==> config.mk <==
export PLATFORM = asap7
export DESIGN_NAME = load_store_unit
export DESIGN_NICKNAME = d
export VERILOG_FILES = /design/src/rtl/lsu_pkg.sv /design/src/rtl/lsu_align.sv /design/src/rtl/load_store_unit.sv
export SDC_FILE = /design/constraint.sdc
export NUM_CORES = 1
export LEC_CHECK = 0
export BUFFER_PORTS_ARGS = -buffer_cell BUFx2_ASAP7_75t_R
export CORE_MARGIN = 1.5
export CORE_UTILIZATION = 49
export CORNER = BC
export DETAILED_ROUTE_END_ITERATION = 8
export PLACE_DENSITY_LB_ADDON = 0.15
export SLEW_MARGIN = 20
export SYNTH_ARGS = -nofsm -noshare
export SYNTH_HDL_FRONTEND = slang
export SYNTH_SLANG_ARGS = --single-unit
==> constraint.sdc <==
# times in ps, capacitances in fF
create_clock -name clk -period 189 [get_ports clk]
set_input_delay 37.8 -clock clk [delete_from_list [all_inputs] [get_ports clk]]
set_output_delay 37.8 -clock clk [all_outputs]
set_load 10 [all_outputs]
==> src/rtl/lsu_pkg.sv <==
// rtl/lsu_pkg.sv - shared types and constants for the load/store unit
package lsu_pkg;
    typedef enum logic [1:0] {IDLE, ACCESS, WRITE, RESP} lsu_state_e;
    localparam int DWORD_BYTES = 8;
    localparam int WORD_BYTES  = 4;
    localparam int LSU_DEPTH   = 10;
endpackage

==> src/rtl/lsu_align.sv <==
// rtl/lsu_align.sv - word extraction (sign-extended) and word merge into a dword
module lsu_align
    import lsu_pkg::*;
(
    input  logic [63:0] i_dword,
    input  logic        i_hi,
    input  logic [31:0] i_wword,
    output logic [63:0] o_load_word,
    output logic [63:0] o_merged
);
    localparam int WB = 8 * WORD_BYTES;

    logic [WB-1:0] w_half;

    assign w_half      = i_hi ? i_dword[2*WB-1:WB] : i_dword[WB-1:0];
    assign o_load_word = {{WB{w_half[WB-1]}}, w_half};
    assign o_merged    = i_hi ? {i_wword, i_dword[WB-1:0]} : {i_dword[2*WB-1:WB], i_wword};
endmodule

==> src/rtl/load_store_unit.sv <==
// rtl/load_store_unit.sv - data-memory initiator with word read-modify-write stores
module load_store_unit
    import lsu_pkg::*;
#(
    parameter int DEPTH = LSU_DEPTH
) (
    input  logic        clk,
    input  logic        rst,
    input  logic        req_valid,
    output logic        req_ready,
    input  logic        req_store,
    input  logic        req_dword,
    input  logic [63:0] req_addr,
    input  logic [63:0] req_wdata,
    output logic        resp_valid,
    input  logic        resp_ready,
    output logic [63:0] resp_rdata,
    output logic        resp_err,
    output logic [63:0] mem_addr,
    output logic [63:0] mem_wdata,
    output logic        mem_wr,
    output logic        mem_type,
    input  logic [63:0] mem_rdata
);
    localparam logic [63:0] LIMIT = 64'(DEPTH * DWORD_BYTES);

    lsu_state_e  r_state;
    logic        r_store;
    logic        r_dword;
    logic [61:0] r_addr;      // byte address without bits [1:0], never needed after the check
    logic [63:0] r_wdata;
    logic [63:0] r_merged;
    logic [63:0] r_rdata;
    logic        r_err;

    logic        w_bad;
    logic        w_busy;
    logic        w_wr_cycle;
    logic [63:0] w_load_word;
    logic [63:0] w_merged;

    lsu_align u_align (
        .i_dword     (mem_rdata),
        .i_hi        (r_addr[0]),
        .i_wword     (r_wdata[31:0]),
        .o_load_word (w_load_word),
        .o_merged    (w_merged)
    );

    assign w_bad = (req_dword ? (req_addr[2:0] != 3'd0) : (req_addr[1:0] != 2'd0))
                   || (req_addr >= LIMIT);

    assign w_busy     = (r_state == ACCESS) || (r_state == WRITE);
    assign w_wr_cycle = ((r_state == ACCESS) && r_store && r_dword) || (r_state == WRITE);

    assign req_ready  = (r_state == IDLE);
    assign resp_valid = (r_state == RESP);
    assign resp_rdata = r_rdata;
    assign resp_err   = r_err;
    assign mem_type   = 1'b1;
    assign mem_addr   = w_busy ? {r_addr[61:1], 3'b000} : 64'd0;
    assign mem_wdata  = (r_state == WRITE) ? r_merged :
                        (w_wr_cycle ? r_wdata : 64'd0);
    // Gated by rst so a write can never commit on a reset edge.
    assign mem_wr     = w_wr_cycle && !rst;

    always_ff @(posedge clk) begin
        if (rst) begin
            r_state  <= IDLE;
            r_store  <= 1'b0;
            r_dword  <= 1'b0;
            r_addr   <= '0;
            r_wdata  <= '0;
            r_merged <= '0;
            r_rdata  <= '0;
            r_err    <= 1'b0;
        end else begin
            case (r_state)
                IDLE: begin
                    if (req_valid) begin
                        r_store <= req_store;
                        r_dword <= req_dword;
                        r_addr  <= req_addr[63:2];
                        r_wdata <= req_wdata;
                        r_rdata <= '0;
                        r_err   <= w_bad;
                        r_state <= w_bad ? RESP : ACCESS;
                    end
                end
                ACCESS: begin
                    if (!r_store) begin
                        r_rdata <= r_dword ? mem_rdata : w_load_word;
                        r_state <= RESP;
                    end else if (r_dword) begin
                        r_state <= RESP;
                    end else begin
                        r_merged <= w_merged;
                        r_state  <= WRITE;
                    end
                end
                WRITE: r_state <= RESP;
                RESP: begin
                    if (resp_ready) r_state <= IDLE;
                end
                default: r_state <= IDLE;
            endcase
        end
    end
endmodule

==> asap7_excerpts/config.mk <==
# Excerpt of asap7/config.mk
# A value set with ?= is a default, which the design's own settings replace.
export DONT_USE_CELLS          = *x1p*_ASAP7* *xp*_ASAP7*
export DONT_USE_CELLS          += SDF* ICG*
export IO_PLACER_H             ?= M4
export IO_PLACER_V             ?= M5
export PLACE_DENSITY ?= 0.60
export MIN_ROUTING_LAYER       ?= M2
export MIN_CLK_ROUTING_LAYER   ?= M4
export MAX_ROUTING_LAYER       ?= M7
==> asap7_excerpts/tech.lef <==
# Excerpt of asap7/lef/asap7_tech_1x_201209.lef
LAYER M2
  TYPE ROUTING ;
  DIRECTION HORIZONTAL ;
  WIDTH 0.018 ;
  PITCH 0.045 0.036 ;
END M2
LAYER M3
  TYPE ROUTING ;
  DIRECTION VERTICAL ;
  PITCH 0.036 ;
  WIDTH 0.018 ;
END M3
LAYER M4
  TYPE ROUTING ;
  DIRECTION HORIZONTAL ;
  PITCH 0.048 ;
  WIDTH 0.024 ;
END M4
LAYER M5
  TYPE ROUTING ;
  DIRECTION VERTICAL ;
  PITCH 0.048 ;
  WIDTH 0.024 ;
END M5
LAYER M6
  TYPE ROUTING ;
  DIRECTION HORIZONTAL ;
  PITCH 0.064 ;
  WIDTH 0.032 ;
END M6
LAYER M7
  TYPE ROUTING ;
  DIRECTION VERTICAL ;
  PITCH 0.064 ;
  WIDTH 0.032 ;
  TYPE ROUTING ;
  DIRECTION VERTICAL ;
END M7
# Excerpt of asap7/lef/asap7sc7p5t_28_R_1x_220121a.lef
SITE asap7sc7p5t
  CLASS CORE ;
  SIZE 0.054 BY 0.270 ;
END asap7sc7p5t
==> asap7_excerpts/setRC.tcl <==
# Excerpt of asap7/setRC.tcl
# Resistance in kohm and capacitance in fF, per um of wire. Final timing uses extracted values instead.
set_layer_rc -layer M2 -resistance 4.62311E-02 -capacitance 1.84542E-01
set_layer_rc -layer M3 -resistance 3.63251E-02 -capacitance 1.53955E-01
set_layer_rc -layer M4 -resistance 2.03083E-02 -capacitance 1.89434E-01
set_layer_rc -layer M5 -resistance 1.93005E-02 -capacitance 1.71593E-01
set_layer_rc -layer M6 -resistance 1.18619E-02 -capacitance 1.76146E-01
set_layer_rc -layer M7 -resistance 1.25311E-02 -capacitance 1.47030E-01
set_wire_rc -signal -resistance 3.23151E-02 -capacitance 1.73323E-01
set_wire_rc -clock -resistance 5.13971E-02 -capacitance 1.44549E-01
==> asap7_excerpts/cells.lib <==
/* Parts of the Liberty data used for synthesis and timing (excerpt, values as in the source). It
   holds, for a selection of cell families, the type with the most total area after synthesis of run
   1. It also covers part of the worst setup path after synthesis of run 1. Delay tables are given
   for some arcs of that path. Units and nominal conditions, the same in each file, are given once.
   Everything else is left out. */
/* asap7/lib/NLDM/asap7sc7p5t_AO_RVT_FF_nldm_211120.lib.gz */
library (asap7sc7p5t_AO_RVT_FF_nldm_211120) {
  delay_model : table_lookup;
  capacitive_load_unit (1,ff);
  leakage_power_unit : "1pW";
  time_unit : "1ps";
  voltage_unit : "1V";
  input_threshold_pct_fall : 50;
  input_threshold_pct_rise : 50;
  nom_temperature : 0;
  nom_voltage : 0.77;
  output_threshold_pct_fall : 50;
  output_threshold_pct_rise : 50;
  slew_lower_threshold_pct_fall : 10;
  slew_lower_threshold_pct_rise : 10;
  slew_upper_threshold_pct_fall : 90;
  slew_upper_threshold_pct_rise : 90;
  operating_conditions (PVT_0P77V_0C) {
    process : 1;
    temperature : 0;
    voltage : 0.77;
  }
  cell (AOI211x1_ASAP7_75t_R) {
    area : 0.17496;
    leakage_power () {
      value : 49.4074;
    }
    pin (Y) {
      direction : output;
      function : "(!A1 * !B * !C) + (!A2 * !B * !C)";
    }
    pin (A1) {
      direction : input;
      capacitance : 0.91577;
      rise_capacitance : 0.9071;
      fall_capacitance : 0.91577;
    }
    pin (A2) {
      direction : input;
      capacitance : 0.997;
      rise_capacitance : 0.981187;
      fall_capacitance : 0.997;
    }
    pin (B) {
      direction : input;
      capacitance : 0.975073;
      rise_capacitance : 0.958762;
      fall_capacitance : 0.975073;
    }
    pin (C) {
      direction : input;
      capacitance : 1.05968;
      rise_capacitance : 1.05968;
      fall_capacitance : 1.05803;
    }
  }
}
/* asap7/lib/NLDM/asap7sc7p5t_INVBUF_RVT_FF_nldm_220122.lib.gz */
library (asap7sc7p5t_INVBUF_RVT_FF_nldm_211120) {
  lu_table_template (delay_template_7x7_x1) {
    variable_1 : input_net_transition;
    variable_2 : total_output_net_capacitance;
  }
  cell (BUFx2_ASAP7_75t_R) {
    area : 0.0729;
    leakage_power () {
      value : 86.9786;
    }
    pin (Y) {
      direction : output;
      function : "A";
      timing () {
        related_pin : "A";
        timing_sense : positive_unate;
        timing_type : combinational;
        cell_rise (delay_template_7x7_x1) {
          index_1 ("5, 10, 20, 40, 80, 160, 320");
          index_2 ("1.44, 2.88, 5.76, 11.52, 23.04, 46.08, 92.16");
          values ( \
            "12.833, 15.1458, 19.2469, 27.0069, 42.2618, 72.6543, 133.354", \
            "14.375, 16.6819, 20.7855, 28.5441, 43.7948, 74.1835, 134.892", \
            "17.1077, 19.4002, 23.4934, 31.2509, 46.5124, 76.8973, 137.61", \
            "20.8177, 23.184, 27.2907, 35.1222, 50.3904, 80.7705, 141.482", \
            "25.6039, 28.1015, 32.3042, 40.0777, 55.4388, 85.8452, 146.558", \
            "31.6728, 34.398, 38.8072, 46.5747, 61.8341, 92.0182, 152.527", \
            "38.4882, 41.6179, 46.4592, 54.3858, 69.8277, 100.137, 160.306" \
          );
        }
      }
    }
    pin (A) {
      direction : input;
      capacitance : 0.577042;
      rise_capacitance : 0.577042;
      fall_capacitance : 0.576706;
    }
  }
}
/* asap7/lib/NLDM/asap7sc7p5t_OA_RVT_FF_nldm_211120.lib.gz */
library (asap7sc7p5t_OA_RVT_FF_nldm_211120) {
  cell (OA211x2_ASAP7_75t_R) {
    area : 0.11664;
    leakage_power () {
      value : 109.87;
    }
    pin (Y) {
      direction : output;
      function : "(A1 * B * C) + (A2 * B * C)";
    }
    pin (A1) {
      direction : input;
      capacitance : 0.541166;
      rise_capacitance : 0.536639;
      fall_capacitance : 0.541166;
    }
    pin (A2) {
      direction : input;
      capacitance : 0.570419;
      rise_capacitance : 0.570067;
      fall_capacitance : 0.570419;
    }
    pin (B) {
      direction : input;
      capacitance : 0.437017;
      rise_capacitance : 0.437017;
      fall_capacitance : 0.430291;
    }
    pin (C) {
      direction : input;
      capacitance : 0.447261;
      rise_capacitance : 0.447261;
      fall_capacitance : 0.439142;
    }
  }
}
/* asap7/lib/NLDM/asap7sc7p5t_SIMPLE_RVT_FF_nldm_211120.lib.gz */
library (asap7sc7p5t_SIMPLE_RVT_FF_nldm_250407) {
  lu_table_template (delay_template_7x7) {
    variable_1 : input_net_transition;
    variable_2 : total_output_net_capacitance;
  }
  cell (NAND2x1_ASAP7_75t_R) {
    area : 0.08748;
    cell_leakage_power : 73.0228;
    leakage_power () {
      value : 73.0228;
    }
    pin (Y) {
      direction : output;
      function : "(!A) + (!B)";
      timing () {
        related_pin : "B";
        timing_sense : negative_unate;
        timing_type : combinational;
        cell_fall (delay_template_7x7) {
          index_1 ("5, 10, 20, 40, 80, 160, 320");
          index_2 ("0.72, 1.44, 2.88, 5.76, 11.52, 23.04, 46.08");
          values ( \
            "5.07962, 6.60964, 9.56679, 15.401, 26.994, 50.1675, 96.4414", \
            "6.2146, 8.04685, 11.0664, 16.9149, 28.5445, 51.6913, 98.0291", \
            "7.52647, 9.95867, 13.8238, 19.9753, 31.6101, 54.7895, 101.113", \
            "9.01385, 12.2779, 17.3905, 25.3686, 37.7962, 60.9974, 107.375", \
            "10.4924, 14.7092, 21.5665, 32.2384, 48.427, 73.4517, 119.847", \
            "11.2839, 16.9624, 26.0131, 40.2937, 61.8858, 94.5008, 144.766", \
            "10.0819, 17.6799, 29.8127, 48.5209, 77.6413, 121.129, 186.739" \
          );
        }
      }
    }
    pin (A) {
      direction : input;
      capacitance : 1.07898;
      rise_capacitance : 1.07898;
      fall_capacitance : 1.04531;
    }
    pin (B) {
      direction : input;
      capacitance : 1.08055;
      rise_capacitance : 1.07894;
      fall_capacitance : 1.08055;
    }
  }
}
/* asap7/lib/NLDM/asap7sc7p5t_SEQ_RVT_FF_nldm_220123.lib */
library (asap7sc7p5t_SEQ_RVT_FF_nldm_220123) {
  lu_table_template (delay_template_7x7) {
    variable_1 : input_net_transition;
    variable_2 : total_output_net_capacitance;
  }
  cell (DFFHQNx1_ASAP7_75t_R) {
    area : 0.2916;
    leakage_power () {
      value : 150.698;
    }
    pin (QN) {
      direction : output;
      function : "IQN";
      timing () {
        related_pin : "CLK";
        timing_sense : non_unate;
        timing_type : rising_edge;
        cell_rise (delay_template_7x7) {
          index_1 ("5, 10, 20, 40, 80, 160, 320");
          index_2 ("0.72, 1.44, 2.88, 5.76, 11.52, 23.04, 46.08");
          values ( \
            "33.7549, 37.0862, 42.5329, 51.6495, 67.6078, 98.0141, 158.312", \
            "35.3278, 38.6193, 44.0722, 53.2093, 69.1807, 99.5755, 159.863", \
            "37.8917, 41.225, 46.6707, 55.7888, 71.7458, 102.15, 162.447", \
            "41.5975, 44.9369, 50.3807, 59.4977, 75.4545, 105.863, 166.15", \
            "46.4214, 49.7606, 55.2055, 64.3239, 80.2705, 110.691, 170.977", \
            "52.6827, 56.0193, 61.4665, 70.5944, 86.5556, 116.977, 177.287", \
            "60.1412, 63.481, 68.9239, 78.0464, 94.0076, 124.42, 184.711" \
          );
        }
      }
    }
    pin (CLK) {
      direction : input;
      capacitance : 0.52201;
      rise_capacitance : 0.517449;
      fall_capacitance : 0.52201;
    }
    pin (D) {
      direction : input;
      capacitance : 0.62135;
      rise_capacitance : 0.62135;
      fall_capacitance : 0.619256;
    }
    ff (IQN,IQNN) {
      clocked_on : "CLK";
      next_state : "!D";
    }
  }
}
* The excerpt's cells in the synthesized netlist of run 1
Cells by type:
- DFFHQNx1 | number 259, area of all instances 75.524 sq um
- OA211x2 | number 257, area of all instances 29.976 sq um
- NAND2x1 | number 289, area of all instances 25.282 sq um
- AOI211x1 | number 64, area of all instances 11.197 sq um
- BUFx2 | number 100, area of all instances 7.290 sq um
- types not in the excerpt (26) | number 510, area of all instances 44.644 sq um
- total | number 1479, area of all instances 193.914 sq um

* Cell delays on the worst setup path before layout of run 1
OpenSTA, ideal clock, no wires.
Start of the path: path kind register to output, clock arrival at the launching flip-flop 0.0 ps
Arc by arc:
- DFFHQNx1 | timing arc CLK->QN, edges rise->rise, input slew 0.0 ps, output load 6.06 fF, arc delay 50.9 ps, arrival at the output 50.9 ps
- INVx1 | timing arc A->Y, edges rise->fall, input slew 43.7 ps, output load 2.27 fF, arc delay 16.7 ps, arrival at the output 67.6 ps
- NAND2x1 | timing arc A->Y, edges fall->rise, input slew 20.8 ps, output load 2.53 fF, arc delay 18.0 ps, arrival at the output 85.6 ps
- BUFx2 | timing arc A->Y, edges rise->rise, input slew 22.5 ps, output load 6.35 fF, arc delay 24.8 ps, arrival at the output 110.4 ps
- BUFx2 | timing arc A->Y, edges rise->rise, input slew 21.9 ps, output load 8.75 fF, arc delay 27.9 ps, arrival at the output 138.3 ps
- NAND2x1 | timing arc B->Y, edges rise->fall, input slew 28.9 ps, output load 0.44 fF, arc delay 7.1 ps, arrival at the output 145.4 ps
- OA211x2 | timing arc C->Y, edges fall->fall, input slew 9.4 ps, output load 10.00 fF, arc delay 41.7 ps, arrival at the output 187.1 ps
End of the path: data arrival time 187.1 ps, required time 151.2 ps, setup slack -35.9 ps

==> results of run 1 <==
cells in the mapped netlist:
| cell type | number | share of area, % |
|---|---|---|
| OR5x1_ASAP7_75t_R | 6 | 0.36 |
| BUFx3_ASAP7_75t_R | 19 | 0.86 |
| AO21x1_ASAP7_75t_R | 40 | 1.8 |
| INVx1_ASAP7_75t_R | 135 | 3.0 |
| BUFx6f_ASAP7_75t_R | 18 | 1.4 |
| NAND2x1_ASAP7_75t_R | 289 | 13 |
| AOI21x1_ASAP7_75t_R | 64 | 3.8 |
| AND3x1_ASAP7_75t_R | 31 | 1.4 |
| OAI21x1_ASAP7_75t_R | 1 | 0.060 |
| OR3x1_ASAP7_75t_R | 3 | 0.14 |
| TIEHIx1_ASAP7_75t_R | 1 | 0.023 |
| OAI22x1_ASAP7_75t_R | 31 | 2.3 |
| OR4x1_ASAP7_75t_R | 11 | 0.58 |
| DFFHQNx1_ASAP7_75t_R | 259 | 39 |
| BUFx2_ASAP7_75t_R | 100 | 3.8 |
| TIELOx1_ASAP7_75t_R | 1 | 0.023 |
| OA21x2_ASAP7_75t_R | 2 | 0.11 |
| AND2x2_ASAP7_75t_R | 33 | 1.5 |
| BUFx4f_ASAP7_75t_R | 6 | 0.36 |
| INVx2_ASAP7_75t_R | 2 | 0.060 |
| BUFx12f_ASAP7_75t_R | 2 | 0.27 |
| AOI211x1_ASAP7_75t_R | 64 | 5.8 |
| OR2x2_ASAP7_75t_R | 34 | 1.5 |
| INVx4_ASAP7_75t_R | 1 | 0.045 |
| AND4x1_ASAP7_75t_R | 1 | 0.053 |
| NAND2x2_ASAP7_75t_R | 3 | 0.23 |
| NOR2x1_ASAP7_75t_R | 62 | 2.8 |
| AO221x1_ASAP7_75t_R | 1 | 0.075 |
| XNOR2x2_ASAP7_75t_R | 1 | 0.083 |
| OA211x2_ASAP7_75t_R | 257 | 15 |
| AOI221x1_ASAP7_75t_R | 1 | 0.11 |
sequential cells by signal (all words and copies together), names as in the netlist:
| register | flops |
|---|---|
| r_merged | 64 |
| r_addr | 62 |
| r_state | 2 |
| r_dword | 1 |
| r_store | 1 |
| resp_err | 1 |
| r_wdata | 64 |
| resp_rdata | 64 |
power breakdown:
part | total (mW) | switching (mW) | internal [mW]
clock network | 1.79 | 0.768 | 1.02
logic | 2.22 | 1.19 | 1.03
registers | 2.44 | 0.150 | 2.29
total | 6.44 | 2.11 | 4.34
stage by stage:
stage	instances	area, sq um	TNS, ps
CTS	2413	275	-23870
detailed placement	1955	228	-6201
floorplan	1481	198	-922
global route	2482	287	-28347
finish	2482	287	-25329
global placement	1955	228	-5605
worst max-delay path: stages (launching register included):
cell and delay (ps):
DFFHQNx2_ASAP7_75t_R 44, INVx2_ASAP7_75t_R 10, NAND2x2_ASAP7_75t_R 16, BUFx3_ASAP7_75t_R 16, BUFx4f_ASAP7_75t_R 21, NAND2x1_ASAP7_75t_R 12, OA211x2_ASAP7_75t_R 31, BUFx6f_ASAP7_75t_R 17
cell families (layout without fill, tap and decap cells):
family	Yosys count	in the layout	synth area share (%)
AND/OR/NAND/NOR	473	473	21.6
AO/OA/AOI/OAI	461	461	29.6
buffers and inverters	283	1138	9.75
flip-flops	259	259	38.9
other	2	4	0.0451
XOR/XNOR	1	1	0.0827
what timing repair did:
item                                   4_1_cts  5_1_grt
resized for setup                          323      192
cloned                                      15       12
setup endpoints to repair                  422      451
hold buffers                               369       49
endpoints found under the hold margin      258       49
setup buffers                               23       16
pin swaps                                   13       55
placed cells by master (no fill, tap or decap), drive strengths merged:
master	n
BUF	1000
NAND2	292
DFFHQN	259
OA211	257
INV	138
AOI211	64
AOI21	64
NOR2	62
AO21	40
OR2	34
AND2	33
AND3	31
OAI22	31
OR4	11
OR5	6
TIELO	3
OR3	3
OA21	2
OAI21	1
XNOR2	1
AND4	1
AO221	1
AOI221	1
TIEHI	1
area by class of cell:
type                       count  area, sq um  area share [%]
multi-input combinational    935          103            36.0
timing repair buffer         947         89.7            31.3
sequential                   259         75.6            26.3
clock buffer                  53         7.80            2.72
inverter                     138         6.18            2.16
tap                          146         4.26            1.48
tie                            4        0.175          0.0610
path summary, 6_finish.rpt:
| kind | start | to | slack (ps) | depth (start not counted) |
|---|---|---|---|---|
| setup / recovery | r_state[1] | mem_wdata[10] | -105 | 7 |
| hold / removal | mem_rdata[38] | resp_rdata[38] | 4 | 5 |
| setup reg to reg | r_state[0] | resp_rdata[11] | -65 | 12 |
| hold reg to reg | r_merged[41] | r_merged[41] | 41 | 1 |
per-layer routing:
layer  routed length [um]  up-vias  track usage (%)
M5                    247        0             3.41
M7                      0        -                0
M3                   2970     1472             25.0
M2                   2420     9620             32.0
M4                    859      255             5.78
M1                      -     6732                -
M6                      0        0            0.105
==> flow_metrics.env, run 1 <==
export IMPL_hold_worst_slack_ps=4.27
export IMPL_routed_wirelength_mm=6.50
export IMPL_timing_final_ws_setup_ps=-105
export IMPL_p_leak_nw=197
export IMPL_die_width_um=22.9
export IMPL_syn_mean_instance_area_sq_um=0.131
export IMPL_floorplan_die_area_sq_um=524
export IMPL_globalRoute_totalOverflow=0
export IMPL_finalHoldViolations=0
export IMPL_worst_endpoint_required_ps=151
export IMPL_fmax_mhz=3400
export IMPL_failed_checks="setup timing"
export IMPL_grt_pass1_wl_mm=9.17
export IMPL_slew_limit_fails=0
export IMPL_antenna_left=0
export IMPL_hpwl_mm=4.32
export IMPL_outcome="finished with violations"
export IMPL_clkTransAtPathRegs_ps=14
export IMPL_route_detailed_vias_per_inst=7.28
export IMPL_finalCritPeriodShare_pct=156
export IMPL_clock_tree_buffer_depth=3
export IMPL_routabilityCongestion=0.608
export IMPL_ys_seq_elements=259
export IMPL_relSlewSlack_pct=49.4
export IMPL_yosys_warnings=1
export IMPL_pin_count=395
export IMPL_fin_skew_ps=6.24
export IMPL_diodes=0
export IMPL_core_area_sq_um=392
export IMPL_rsz0062_at_grt="yes"
export IMPL_rows=73
export IMPL_cts_root_buffer_type="BUFx4_ASAP7_75t_R"
export IMPL_sequential_to_total_area_share_from_yosys_stat_pct=38.9
export IMPL_first_global_vias=16048
export IMPL_layout_core_utilization_pct=73.2
export IMPL_worstSetupPathType="reg2out"
export IMPL_power_density_cell_area_nw_per_um2=22500
export IMPL_grt_max_degree=100
export IMPL_max_fanout_on_critical_path=23
export IMPL_critPathLaunchType="flop"
export IMPL_crit_arrival_ps=257
export IMPL_vdd_ir_drop_worst_mv=7.46
export IMPL_finalPower_mw=6.44
export IMPL_floorplan_initialDensity_pct=49.5
export IMPL_cts_tree="done"
export IMPL_pre_cts_slack_ps=-27.9
export IMPL_worst_skew_pair_late_latency_ps=77
export IMPL_die_h_um=22.9
export IMPL_netlist_instances=1479
export IMPL_nFillCells=1656
export IMPL_maxCapViolCount=0
export IMPL_syn_to_final_growth_pct=47.9
export IMPL_routed_via_count=18079
export IMPL_wire_per_inst_um=2.62
export IMPL_drive_gt1_share_pct=60.1
export IMPL_dr_iter_0_viols=501
export IMPL_min_delay_path_class="in2reg"
export IMPL_total_routing_usage_reported_by_global_routing_pct=13.5
export IMPL_placement_io_buffers=390
export IMPL_nNetsFinal=2513
export IMPL_drt_pre_antenna_iters=5
export IMPL_worst_slew_pin_slew_ps=162
export IMPL_cts_buffers_inserted=30
export IMPL_htree_num_levels=1
export IMPL_final_period_minus_worst_setup_slack_ps=294
export IMPL_critical_path_endpoint_type="output pin"
export IMPL_finalSetupViolCount=418
export IMPL_synth_cell_area_sq_um=194
export IMPL_detail_route_drc_violations=0
export IMPL_cts_sink_count=259
export IMPL_synth_cell_types=31
No activity file was read; power rests on OpenSTA's default activity.
==> run 2: changes to the inputs <==
Settings changed: SETUP_SLACK_MARGIN set to 20.0.
==> run 2 against run 1 <==
  * The flow still finishes with violations (setup timing)
  * Critical endpoint is now mem_addr[32]
  * Global-route usage down 0.15 points
  * Die area did not move
  * Cell count shrank 0.68%
  * Maximum frequency up 1.1%
  * Combinational power about the same
  * Via count is 0.43% lower
  * Cell area decreased by 1.2%
  * Sequential share of layout area rose by 0.33 points
  * Critical path depth down 1
  * Clock power is 3% higher
==> flow_metrics.env, run 2 (synthesized netlist as in run 1, its figures left out) <==
export IMPL_outcome="finished with violations"
export IMPL_failed_checks="setup timing"
export IMPL_clock_tree_buffer_depth=3
export IMPL_cts_root_buffer_type="BUFx4_ASAP7_75t_R"
export IMPL_cts_sink_count=259
export IMPL_fmax_mhz=3430
export IMPL_number_of_cells_on_the_worst_hold_path=5
export IMPL_route_detailed_vias_per_inst=7.30
export IMPL_final_period_minus_worst_setup_slack_ps=291
export IMPL_worst_r2r_path_depth=10
export IMPL_critical_path_top_delay_family="buffers and inverters"
export IMPL_critPathCapture="mem_addr[32]"
export IMPL_finalCritPeriodShare_pct=154
export IMPL_critical_path_endpoint_type="output pin"
export IMPL_internal_reg_to_reg_setup_slack_ps=-43
export IMPL_most_common_layout_cells="BUFx2_ASAP7_75t_R (688), NAND2x1_ASAP7_75t_R (286), OA211x2_ASAP7_75t_R (257)"
export IMPL_detail_route_drc_violations=0
export IMPL_placement_io_buffers=390
export IMPL_critPathLaunchType="flop"
export IMPL_hpwl_mm=4.18
export IMPL_worst_slew_pin_slew_ps=131
export IMPL_floorplan_die_area_sq_um=524
export IMPL_layout_commonest_cell="BUFx2_ASAP7_75t_R"
export IMPL_diodes=0
export IMPL_drive_gt1_share_pct=59.8
export IMPL_grt_pass1_wl_mm=9.10
export IMPL_vdd_ir_drop_worst_mv=7.12
export IMPL_worst_path_stages=6
export IMPL_final_area_sq_um=283
export IMPL_first_global_vias=15987
export IMPL_drt_pre_antenna_iters=4
export IMPL_worst_r2r_endpoint="r_addr[35]"
export IMPL_finalPower_mw=6.48
export IMPL_worstSetupStartpoint="r_state[1]"
export IMPL_timing_final_ws_setup_ps=-102
export IMPL_cts_buffers_inserted=31
export IMPL_total_routing_usage_reported_by_global_routing_pct=13.3
export IMPL_pin_count=395
export IMPL_core_area_sq_um=392
export IMPL_crit_arrival_ps=254
export IMPL_globalRoute_totalOverflow=0
export IMPL_routabilityCongestion=0.581
export IMPL_worst_r2r_startpoint="r_state[0]"
export IMPL_p_leak_nw=192
export IMPL_dr_iter_0_viols=463
export IMPL_routed_via_count=18002
export IMPL_syn_to_final_growth_pct=46.1
export IMPL_nNetsFinal=2494
export IMPL_worst_skew_pair_late_latency_ps=77
export IMPL_worst_endpoint_required_ps=151
export IMPL_nFillCells=1782
export IMPL_floorplan_initialDensity_pct=49.5
export IMPL_power_density_cell_area_nw_per_um2=22900
export IMPL_rsz0062_at_grt="yes"
export IMPL_cp_buffers_inverters=4
export IMPL_cp_common_cell="BUFx6f_ASAP7_75t_R"
export IMPL_min_delay_path_class="in2reg"
export IMPL_clkTransAtPathRegs_ps=13
export IMPL_critical_path_max_stage_delay_ps=44
export IMPL_maxCapViolCount=0
export IMPL_placement_cell_area_sq_um=228
export IMPL_worstSetupPathType="reg2out"
export IMPL_rows=73
export IMPL_routed_wirelength_mm=6.47
export IMPL_htree_num_levels=1
export IMPL_multiInputGateArea_sq_um=103
export IMPL_antenna_left=0
export IMPL_slowest_library_cell_on_the_worst_path="DFFHQNx2_ASAP7_75t_R"
export IMPL_finalHoldViolations=0
export IMPL_max_fanout_on_critical_path=14
export IMPL_relSlewSlack_pct=59.0
export IMPL_fin_skew_ps=5.43
export IMPL_cts_tree="done"
export IMPL_wire_per_inst_um=2.62
export IMPL_die_h_um=22.9
export IMPL_grt_max_degree=100
export IMPL_register_area_sq_um=75.6
export IMPL_die_width_um=22.9
export IMPL_slew_limit_fails=0
export IMPL_ordered_list_of_cells_on_the_worst_path="BUFx3 -> XNOR2x2 -> BUFx12f -> BUFx6f -> NOR2x2 -> BUFx6f"
export IMPL_finalSetupViolCount=359
## run 2: cell count changes in the layout (fill, tap and decap cells not counted), sizes merged
cell | previous run | this run
BUF | 1000 | 981
CKINVDC | 0 | 1
NAND2 | 292 | 293
## run 2: layout make-up
cell class / instances / area share (%)
sequential: 259 / 26.7
timing repair buffer: 926 / 30.1
clock inverter: 1 / 0.113
clock buffer: 55 / 2.86
tap: 146 / 1.50
inverter: 138 / 2.18
tie: 4 / 0.0617
multi-input combinational: 936 / 36.5
## run 2: stage by stage
step / hold slack (ps) / std cells / TNS (ps) / setup WS [ps] / util [%]
after floorplan: 39.0 / 1481 / -1017 / -15.2 / -
after global placement: 40.3 / 1956 / -4163 / -35.2 / 58.2
after detailed placement: 40.0 / 1956 / -4424 / -38.7 / 58.2
after CTS: 0.0317 / 2390 / -15263 / -101 / 69.8
after global routing: -0.672 / 2465 / -20714 / -111 / 72.3
final: 3.55 / 2465 / -18333 / -102 / 72.3
## run 2: routing by layer
layer	wire [um]	track usage [%]	vias up
M1	-	-	6697
M2	2380	31.6	9588
M3	2920	24.4	1441
M4	877	5.82	264
M5	291	3.59	8
M6	4	0.0582	4
M7	3	0.0745	-
## run 2: worst min path at each step
stage,end,from,slack (ps)
floorplan,r_merged[0],r_merged[0],39
global placement,r_merged[6],r_merged[6],40
detailed placement,r_merged[51],r_merged[51],40
CTS,resp_rdata[10],mem_rdata[10],0.03
global route,r_store,req_store,-0.7
finish,resp_rdata[60],mem_rdata[60],4
## run 2: repair_timing
| item | 4_1_cts | 5_1_grt |
|---|---|---|
| resized for setup | 346 | 75 |
| hold buffers | 374 | 32 |
| pin swaps | 19 | 13 |
| endpoints found under the setup margin | 449 | 451 |
| gates cloned | 1 | 14 |
| setup buffers | 3 | 29 |
| hold endpoints to repair | 258 | 32 |
## run 2: report_power, final
group	switching, mW	internal (mW)	leakage, nW
Combinational	1.18	1.01	143
Clock	0.785	1.06	6.90
Sequential	0.151	2.29	42.4
## run 2: tightest hold or removal path: stages
cell and delay, ps:
BUFx2_ASAP7_75t_R 10, BUFx2_ASAP7_75t_R 15, NAND2x1_ASAP7_75t_R 7, AO21x1_ASAP7_75t_R 14, AOI21x1_ASAP7_75t_R 7
==> run 3: changes to the inputs <==
Settings changed: CORE_ASPECT_RATIO set to 1.5.
==> run 3 against run 2 <==
  * The flow still finishes with violations (setup timing)
  * Non-clock buffer count fell by 213
  * Cell area fell by 3.8%
  * Sequential share of layout area rose by 1.1 points
  * Utilization fell by 2.3 points
  * Critical path depth did not move
  * Die area rose by 0.46%
  * First-iteration DRC count fell by 27%
  * Global-route usage fell by 1.3 points
  * Clock-buffer cell count fell by 33
  * Total power fell by 4.9%
  * Clock power fell by 15%
  * Register-to-register slack barely moved
  * Largest power group unchanged
  * Highest routed layer is now M6
==> flow_metrics.env, run 3 (synthesized netlist as in run 1, its figures left out) <==
export IMPL_outcome="finished with violations"
export IMPL_failed_checks="setup timing"
export IMPL_grt_pass1_wl_mm=8.28
export IMPL_worst_endpoint_required_ps=151
export IMPL_finalCritPeriodShare_pct=145
export IMPL_die_h_um=27.4
export IMPL_critical_path_max_stage_delay_ps=44
export IMPL_slowest_library_cell_on_the_worst_path="DFFHQNx2_ASAP7_75t_R"
export IMPL_layout_commonest_cell="BUFx2_ASAP7_75t_R"
export IMPL_dp_cells=2007
export IMPL_nNetsFinal=2266
export IMPL_final_period_minus_worst_setup_slack_ps=274
export IMPL_routed_via_count=16168
export IMPL_maxCapViolCount=0
export IMPL_detail_route_drc_violations=0
export IMPL_fin_skew_ps=4.11
export IMPL_cp_buffers_inverters=4
export IMPL_globalRoute_totalOverflow=0
export IMPL_post_layout_nonfiller_instances=2253
export IMPL_drt_pre_antenna_iters=4
export IMPL_placement_cell_area_sq_um=231
export IMPL_routed_wirelength_mm=5.76
export IMPL_multiInputGateArea_sq_um=104
export IMPL_power_density_cell_area_nw_per_um2=22600
export IMPL_hpwl_mm=3.96
export IMPL_cts_tree="done"
export IMPL_min_delay_path_class="in2reg"
export IMPL_crit_arrival_ps=236
export IMPL_worst_skew_pair_late_latency_ps=64
export IMPL_die_width_um=19.2
export IMPL_slew_limit_fails=0
export IMPL_pre_cts_slack_ps=-23.6
export IMPL_most_common_layout_cells="BUFx2_ASAP7_75t_R (417), NAND2x1_ASAP7_75t_R (285), OA211x2_ASAP7_75t_R (257)"
export IMPL_cp_common_cell="BUFx6f_ASAP7_75t_R"
export IMPL_worstSetupPathType="reg2out"
export IMPL_critical_path_endpoint_type="output pin"
export IMPL_pin_count=395
export IMPL_floorplan_die_area_sq_um=527
export IMPL_dr_iter_0_viols=338
export IMPL_timing_final_ws_setup_ps=-84.6
export IMPL_clock_power_share_pct=25.6
export IMPL_rsz0062_at_grt="yes"
export IMPL_finalHoldViolations=0
export IMPL_clkTransAtPathRegs_ps=20
export IMPL_register_area_sq_um=75.6
export IMPL_sw_power_mw=2.04
export IMPL_internal_power_mw=4.12
export IMPL_combinationalPowerShare_pct=35.0
export IMPL_grt_max_degree=65
export IMPL_power_switching_share_pct=33.2
export IMPL_cts_sink_count=259
export IMPL_rows=89
export IMPL_p_leak_nw=193
export IMPL_route_detailed_vias_per_inst=7.18
export IMPL_core_area_sq_um=389
export IMPL_floorplan_initialDensity_pct=49.8
export IMPL_seq_power_share_pct=39.4
export IMPL_finalSetupViolCount=386
export IMPL_worst_slew_pin_slew_ps=147
export IMPL_max_fanout_on_critical_path=8
export IMPL_fmax_mhz=3650
export IMPL_drive_gt1_share_pct=55.2
export IMPL_relSlewSlack_pct=54.0
export IMPL_antenna_left=0
export IMPL_wire_per_inst_um=2.55
export IMPL_routabilityCongestion=0.592
export IMPL_first_global_vias=14575
export IMPL_final_area_sq_um=273
export IMPL_placement_io_buffers=390
export IMPL_critPathLaunchType="flop"
export IMPL_diodes=0
export IMPL_htree_num_levels=1
export IMPL_clock_tree_buffer_depth=3
export IMPL_cts_buffers_inserted=14
export IMPL_vdd_ir_drop_worst_mv=15.1
export IMPL_syn_to_final_growth_pct=40.6
export IMPL_ordered_list_of_cells_on_the_worst_path="BUFx3 -> XNOR2x2 -> BUFx6f -> BUFx12f -> NOR2x2 -> BUFx6f"
export IMPL_critical_path_top_delay_family="buffers and inverters"
export IMPL_total_routing_usage_reported_by_global_routing_pct=12.0
export IMPL_nFillCells=1853
export IMPL_cts_root_buffer_type="BUFx8_ASAP7_75t_R"
[run 3: cell count changes in the layout (fill, tap and decap cells not counted), moves of 2 or more]
cell / change
AND4x2_ASAP7_75t_R: +2
BUFx12_ASAP7_75t_R: -3
BUFx12f_ASAP7_75t_R: +25
BUFx16f_ASAP7_75t_R: +9
BUFx2_ASAP7_75t_R: -271
BUFx3_ASAP7_75t_R: -15
BUFx4_ASAP7_75t_R: -7
BUFx4f_ASAP7_75t_R: +16
BUFx6f_ASAP7_75t_R: +26
BUFx8_ASAP7_75t_R: -25
NAND2x2_ASAP7_75t_R: +2
[run 3: worst paths after layout]
check	from	endpoint	slack, ps	cells after the start
max	r_state[1]	mem_addr[48]	-85	6
min	req_wdata[47]	r_wdata[47]	3	3
max reg2reg	r_state[0]	resp_rdata[60]	-45	12
min reg2reg	r_merged[17]	r_merged[17]	40	1
[run 3: cell type report]
| cell class | instances | share of cell area (%) |
|---|---|---|
| Multi-Input combinational cell | 938 | 38.1 |
| Timing Repair Buffer | 713 | 27.8 |
| Sequential cell | 259 | 27.7 |
| Inverter | 138 | 2.27 |
| Clock buffer | 22 | 2.08 |
| Tap cell | 178 | 1.90 |
| Tie cell | 4 | 0.0642 |
| Clock inverter | 1 | 0.0535 |
[run 3: worst register-to-register path: cells and delay by family (launching register included)]
kind            cells  stage delay, ps
simple gates        4              64
flops               1              50
buf+inv             7              99
compound gates      1               8
[run 3: power groups by stage]
stage	Combinational (mW)	Clock [mW]	Sequential [mW]
after floorplan	1.39	0	2.48
after global placement	1.71	0	2.50
after detailed placement	1.72	0	2.50
after CTS	2.03	1.58	2.43
after global routing	2.22	1.63	2.44
final	2.16	1.58	2.43
[run 3: timing repair]
item                                   in CTS  in global routing
resized for setup                         438                109
setup endpoints to repair                 450                452
pin swaps                                  13                 33
hold buffers                              146                  6
endpoints found under the hold margin     147                  6
setup buffers                              13                 13
cloned                                     19                 26
[run 3: layer usage]
layer | track usage, % | up-vias | wire length [um]
M7 | 0 | - | 0
M6 | 0 | 0 | 3
M5 | 2.57 | 2 | 175
M4 | 5.64 | 158 | 740
M3 | 22.5 | 1074 | 2640
M2 | 28.4 | 8705 | 2190
M1 | - | 6229 | -
[run 3: metrics by stage]
stage	hold WS, ps	TNS [ps]	power [mW]	util [%]
after global placement	40.2	-5578	4.20	59.4
after global routing	0.206	-21324	6.29	70.0
after detailed placement	40.0	-6055	4.21	59.4
final	3.34	-18500	6.16	70.0
after CTS	0.117	-20456	6.05	67.6
after floorplan	39.0	-1017	3.87	-
